$ cat src/rtl/debug_host_link.sv
// Host-side debug link: sends one command byte over the UART tx queue, then
// assembles the returned datapath snapshot and flags completion or an inter-byte timeout.
module debug_host_link #(
  parameter int         SNAP_BYTES     = 172,
  parameter int         CNT_W          = 8,
  parameter int         TIMEOUT_CYCLES = 1000000,
  parameter logic [7:0] CMD_CONT       = 8'h02
) (
  input  logic                    clk,
  input  logic                    reset,
  input  logic                    cmd_start,
  input  logic                    cmd_step,
  input  logic                    tx_full,
  output logic                    tx_write,
  output logic [7:0]              tx_bus,
  input  logic                    rx_rdy,
  input  logic [7:0]              rx_bus,
  output logic [SNAP_BYTES*8-1:0] snapshot,
  output logic                    snapshot_valid,
  output logic                    timeout_err,
  output logic                    busy,
  output logic [CNT_W-1:0]        byte_count
);

  localparam int               TMO_W     = (TIMEOUT_CYCLES > 1) ? $clog2(TIMEOUT_CYCLES + 1) : 1;
  localparam logic [TMO_W-1:0] TMO_LIMIT = TMO_W'(TIMEOUT_CYCLES);
  localparam logic [CNT_W-1:0] LAST_IDX  = CNT_W'(SNAP_BYTES - 1);
  localparam logic [7:0]       CMD_STEP  = 8'h01;

  typedef enum logic [2:0] {IDLE, SEND_CMD, RECV, DONE, ABORT} state_t;

  state_t           state_q, state_d;
  logic [7:0]       cmd_q, cmd_d;
  logic [TMO_W-1:0] tmo_q, tmo_d;
  logic [CNT_W-1:0] count_d;
  logic [7:0]       tx_bus_d;
  logic             tx_write_d, valid_d, terr_d, store_en;

  always_comb begin
    state_d    = state_q;
    cmd_d      = cmd_q;
    tmo_d      = tmo_q;
    count_d    = byte_count;
    tx_bus_d   = tx_bus;
    tx_write_d = 1'b0;
    valid_d    = 1'b0;
    terr_d     = 1'b0;
    store_en   = 1'b0;
    case (state_q)
      IDLE: begin
        if (cmd_start) begin
          cmd_d   = cmd_step ? CMD_STEP : CMD_CONT;
          count_d = '0;
          tmo_d   = '0;
          state_d = SEND_CMD;
        end
      end
      SEND_CMD: begin
        if (!tx_full) begin
          tx_write_d = 1'b1;
          tx_bus_d   = cmd_q;
          tmo_d      = '0;
          state_d    = RECV;
        end
      end
      RECV: begin
        // A byte arriving on the limit cycle takes priority over the timeout.
        if (rx_rdy) begin
          store_en = 1'b1;
          count_d  = byte_count + 1'b1;
          tmo_d    = '0;
          if (byte_count == LAST_IDX) begin
            valid_d = 1'b1;
            state_d = DONE;
          end
        end else if (TIMEOUT_CYCLES != 0) begin
          tmo_d = tmo_q + 1'b1;
          if (tmo_d == TMO_LIMIT) begin
            terr_d  = 1'b1;
            state_d = ABORT;
          end
        end
      end
      DONE:    state_d = IDLE;
      ABORT:   state_d = IDLE;
      default: state_d = IDLE;
    endcase
  end

  always_ff @(posedge clk or posedge reset) begin
    if (reset) begin
      state_q        <= IDLE;
      cmd_q          <= '0;
      tmo_q          <= '0;
      byte_count     <= '0;
      tx_write       <= 1'b0;
      tx_bus         <= '0;
      snapshot_valid <= 1'b0;
      timeout_err    <= 1'b0;
      busy           <= 1'b0;
      snapshot       <= '0;
    end else begin
      state_q        <= state_d;
      cmd_q          <= cmd_d;
      tmo_q          <= tmo_d;
      byte_count     <= count_d;
      tx_write       <= tx_write_d;
      tx_bus         <= tx_bus_d;
      snapshot_valid <= valid_d;
      timeout_err    <= terr_d;
      busy           <= (state_d != IDLE);
      if (store_en) snapshot[{byte_count, 3'b000} +: 8] <= rx_bus;
    end
  end

endmodule

$ cat config.mk
export PLATFORM = ihp-sg13g2
export DESIGN_NAME = debug_host_link
export DESIGN_NICKNAME = d
export VERILOG_FILES = /design/src/rtl/debug_host_link.sv
export SDC_FILE = /design/constraint.sdc
export NUM_CORES = 2
export LEC_CHECK = 0
export BUFFER_PORTS_ARGS = -buffer_cell sg13g2_buf_2
export CORE_MARGIN = 18
export CORE_UTILIZATION = 24
export CTS_CLUSTER_SIZE = 7
export DETAILED_ROUTE_END_ITERATION = 6
export GPL_TIMING_DRIVEN = 0
export SETUP_SLACK_MARGIN = 0.3
export SLEW_MARGIN = 20
export SYNTH_ARGS = -nofsm -noshare
export SYNTH_HDL_FRONTEND = slang
export SYNTH_SLANG_ARGS = --single-unit
$ cat constraint.sdc
create_clock -name clk -period 28.8 [get_ports clk]
set_input_delay 5.76 -clock clk [delete_from_list [all_inputs] [get_ports clk]]
set_output_delay 5.76 -clock clk [all_outputs]
set_load 0.1 [all_outputs]
==> flow_metrics.env <==
export IMPL_power_leakage_uw=20.3
export IMPL_cts_buffers=252
export IMPL_netlist_top_cells_area="dfrbpq_1 (65%), mux2_1 (17%), o21ai_1 (3.3%)"
export IMPL_synth_xor_area_share_pct=0.0678
export IMPL_nWellTaps=0
export IMPL_routed_wl_um=472000
export IMPL_core_area_um2=444000
export IMPL_firstDrtPassIters=5
export IMPL_grt_overflow_total=0
export IMPL_synth_compound_area_share_pct=4.32
export IMPL_start_kind="input port"
export IMPL_total_power_uw=5180
export IMPL_muxShareOfSynthArea_pct=16.7
export IMPL_min_delay_path_class="reg2reg"
export IMPL_io_pin_count=1410
export IMPL_violations="max-fanout violations"
export IMPL_initial_core_util_pct=24.1
export IMPL_cp_required_ns=29.14
export IMPL_fp_dieH_um=704
export IMPL_ys_flop_type="dfrbpq_1"
export IMPL_route_metal3_wl_um=229000
export IMPL_rsz0062_at_grt="false"
export IMPL_yosys_area_share_simple_pct=8.06
export IMPL_end_kind="flop"
export IMPL_period_needed_ns=8.41
export IMPL_grt_antenna_before_repair=24
export IMPL_clock_sinks=1414
export IMPL_num_fill_cells=28253
export IMPL_syn_inst=4476
export IMPL_dieArea_um2=495000
export IMPL_fp_row_count=176
export IMPL_gp_congestion=0.605
export IMPL_hpwl_um=391000
export IMPL_critical_path_max_fanout=9
export IMPL_finalSetupViolCount=0
export IMPL_drive_gt1_share_pct=31.6
export IMPL_path_clk_slew_ns=0.02
export IMPL_peakVddDrop_v=0.000906
export IMPL_clk_latency_ns=0.49
export IMPL_final_antenna_net_count=0
export IMPL_h_tree_depth=5
export IMPL_final_hold_viol_count=0
export IMPL_r2r_cells=14
export IMPL_worstPathArrival_ns=8.75
export IMPL_cts_buffer_depth=4
export IMPL_syn_area_um2=107000
export IMPL_synth_comb_area_leader="multiplexers"
export IMPL_wire_per_inst_um=70.7
export IMPL_finalCritPeriodShare_pct=29.2
export IMPL_finClkSkew_ns=0.0419
export IMPL_port_buffers=1394
export IMPL_dpl_cell_count=6380
export IMPL_dr_first_iter_drc_count=3740
export IMPL_worst_pin_slew_ns=0.965
export IMPL_grt_usage_pct=11.8
export IMPL_metal4_length_um=19800
export IMPL_vias=46588
export IMPL_fin_cells=6676
export IMPL_status="finished with violations"
export IMPL_yosysTopAreaCell="dfrbpq_1"
export IMPL_relSlewSlack_pct=61.5
export IMPL_fmax_mhz=119
export IMPL_max_cap_viol_count=0
export IMPL_grt_first_pass_wirelength_um=587000
export IMPL_tns_ns=0
export IMPL_ys_seq_area_share_pct=64.7
export IMPL_drv_fanout=8
export IMPL_grt_max_degree=17
export IMPL_cts_resized_gates=0
export IMPL_cts_hold_buf=0
export IMPL_power_density_nw_per_um2=38.2
export IMPL_ys_ff_latch=1414
export IMPL_cts_tree="built"
export IMPL_worstSetupPathType="in2reg"
export IMPL_die_width_um=704
export IMPL_postCtsSetupRepairBufs=0
export IMPL_metal2_length_um=219000
export IMPL_drt_vias_per_instance=6.98
export IMPL_area_delta_synth_final_pct=26.6
export IMPL_ys_types=35
export IMPL_grt_pass1_vias=46358
export IMPL_drv_slew=0
export IMPL_synth_top_area_share_pct=64.7
export IMPL_yosys_warnings=1
export IMPL_root_buffer="buf_16"
export IMPL_worstHoldPathCells=2
export IMPL_synth_avg_cell_area_um2=23.9
export IMPL_final_nets=6648
export IMPL_drc=0
logic make-up after synthesis:
logic type | after synthesis
DFF | 1414
muxes | 987
other | 1
and+or+nand+nor | 1006
AOI/OAI and AO/OA | 481
xor gates and xnor gates | 5
buffers and inverters | 582
area by class of cell:
cell class | instances | area (um^2) | share of cell area, %
repair buffers | 1899 | 16300 | 12.0
inverters | 32 | 180 | 0.133
multi-input cells | 2479 | 31200 | 23.1
flip-flops and latches | 1414 | 69300 | 51.1
plain buffers | 550 | 6310 | 4.66
diodes | 28 | 152 | 0.113
clock inverters | 5 | 30.8 | 0.0228
tie cells | 6 | 43.5 | 0.0321
clock buffers | 263 | 11900 | 8.81
state kept, by name, indices dropped and copies added (netlist names):
register and count:
snapshot_valid 1, cmd_q 2, busy 1, tmo_q 20, tx_write 1, byte_count 8, state_q 3, tx_bus 2
snapshot 1376
path summary, 6_finish.rpt:
| path | start | slack [ns] | end |
|---|---|---|---|
| max in group asynchronous | reset | 21.11 | snapshot[1153] |
| setup reg to reg | byte_count[5] | 25.51 | snapshot[873] |
| setup / recovery | rx_bus[0] | 20.39 | snapshot[648] |
| min in group asynchronous | reset | 5.92 | snapshot[347] |
| hold / removal | snapshot[1136] | 0.28 | snapshot[1136] |
| hold reg to reg | snapshot[1136] | 0.28 | snapshot[1136] |
stage by stage:
| stage | area [um^2] | hold slack (ns) | setup slack (ns) | util (%) |
|---|---|---|---|---|
| 2_1_floorplan | 107000 | 0.262 | 10.98 | - |
| 3_3_place_gp | 120000 | 0.271 | 4.06 | 27.0 |
| 3_5_place_dp | 123000 | 0.275 | 19.86 | 27.8 |
| 4_1_cts | 135000 | 0.276 | 20.43 | 30.5 |
| 5_1_grt | 135000 | 0.266 | 20.48 | 30.5 |
| 6_report | 135000 | 0.281 | 20.39 | 30.5 |
power by group:
| part | internal, uW | switching, uW |
|---|---|---|
| Combinational | 103 | 360 |
| Clock | 1330 | 675 |
| Sequential | 2680 | 7.57 |
cells in the mapped netlist (30+ instances only):
master	number
dfrbpq_1	1414
mux2_1	987
nand2_1	456
o21ai_1	384
buf_2	181
buf_4	165
buf_1	161
nor2_1	121
nor3_1	94
and2_1	71
a21o_1	68
nand3_1	63
nand4_1	45
buf_8	39
inv_1	30
layer usage:
metal | up-vias | track usage, % | share of wire (%)
Metal5 | - | 0.279 | 0.88
Metal3 | 1819 | 20.8 | 49
Metal1 | 20731 | - | -
Metal4 | 167 | 0.707 | 4.2
Metal2 | 23871 | 25.7 | 46
worst max-delay path, cell delays in order:
cell and delay, ns:
buf_1 0.47, buf_1 0.35, buf_1 0.42, buf_1 0.36
buf_1 0.57, buf_1 0.29, buf_1 0.32, mux2_1 0.17
cells in the final DEF (no fill, tap or decap), types with 15 or more instances in the layout:
cell type and instances:
mux2_1 987, nand2b_1 21, nor3_1 94, nand3_1 63, a21o_1 68, antennanp 28
inv_1 32, a21oi_1 25, buf_1 666, o21ai_1 384, nand4_1 45, nor2_2 20
buf_8 39, buf_4 165, or2_1 15, dfrbpq_1 1414, nor4_2 15, nor2b_1 19
and2_1 71, nor4_1 24, nor2_1 121, nand2_1 456, buf_2 1575, buf_16 267
(Power assumes the default switching activity.)
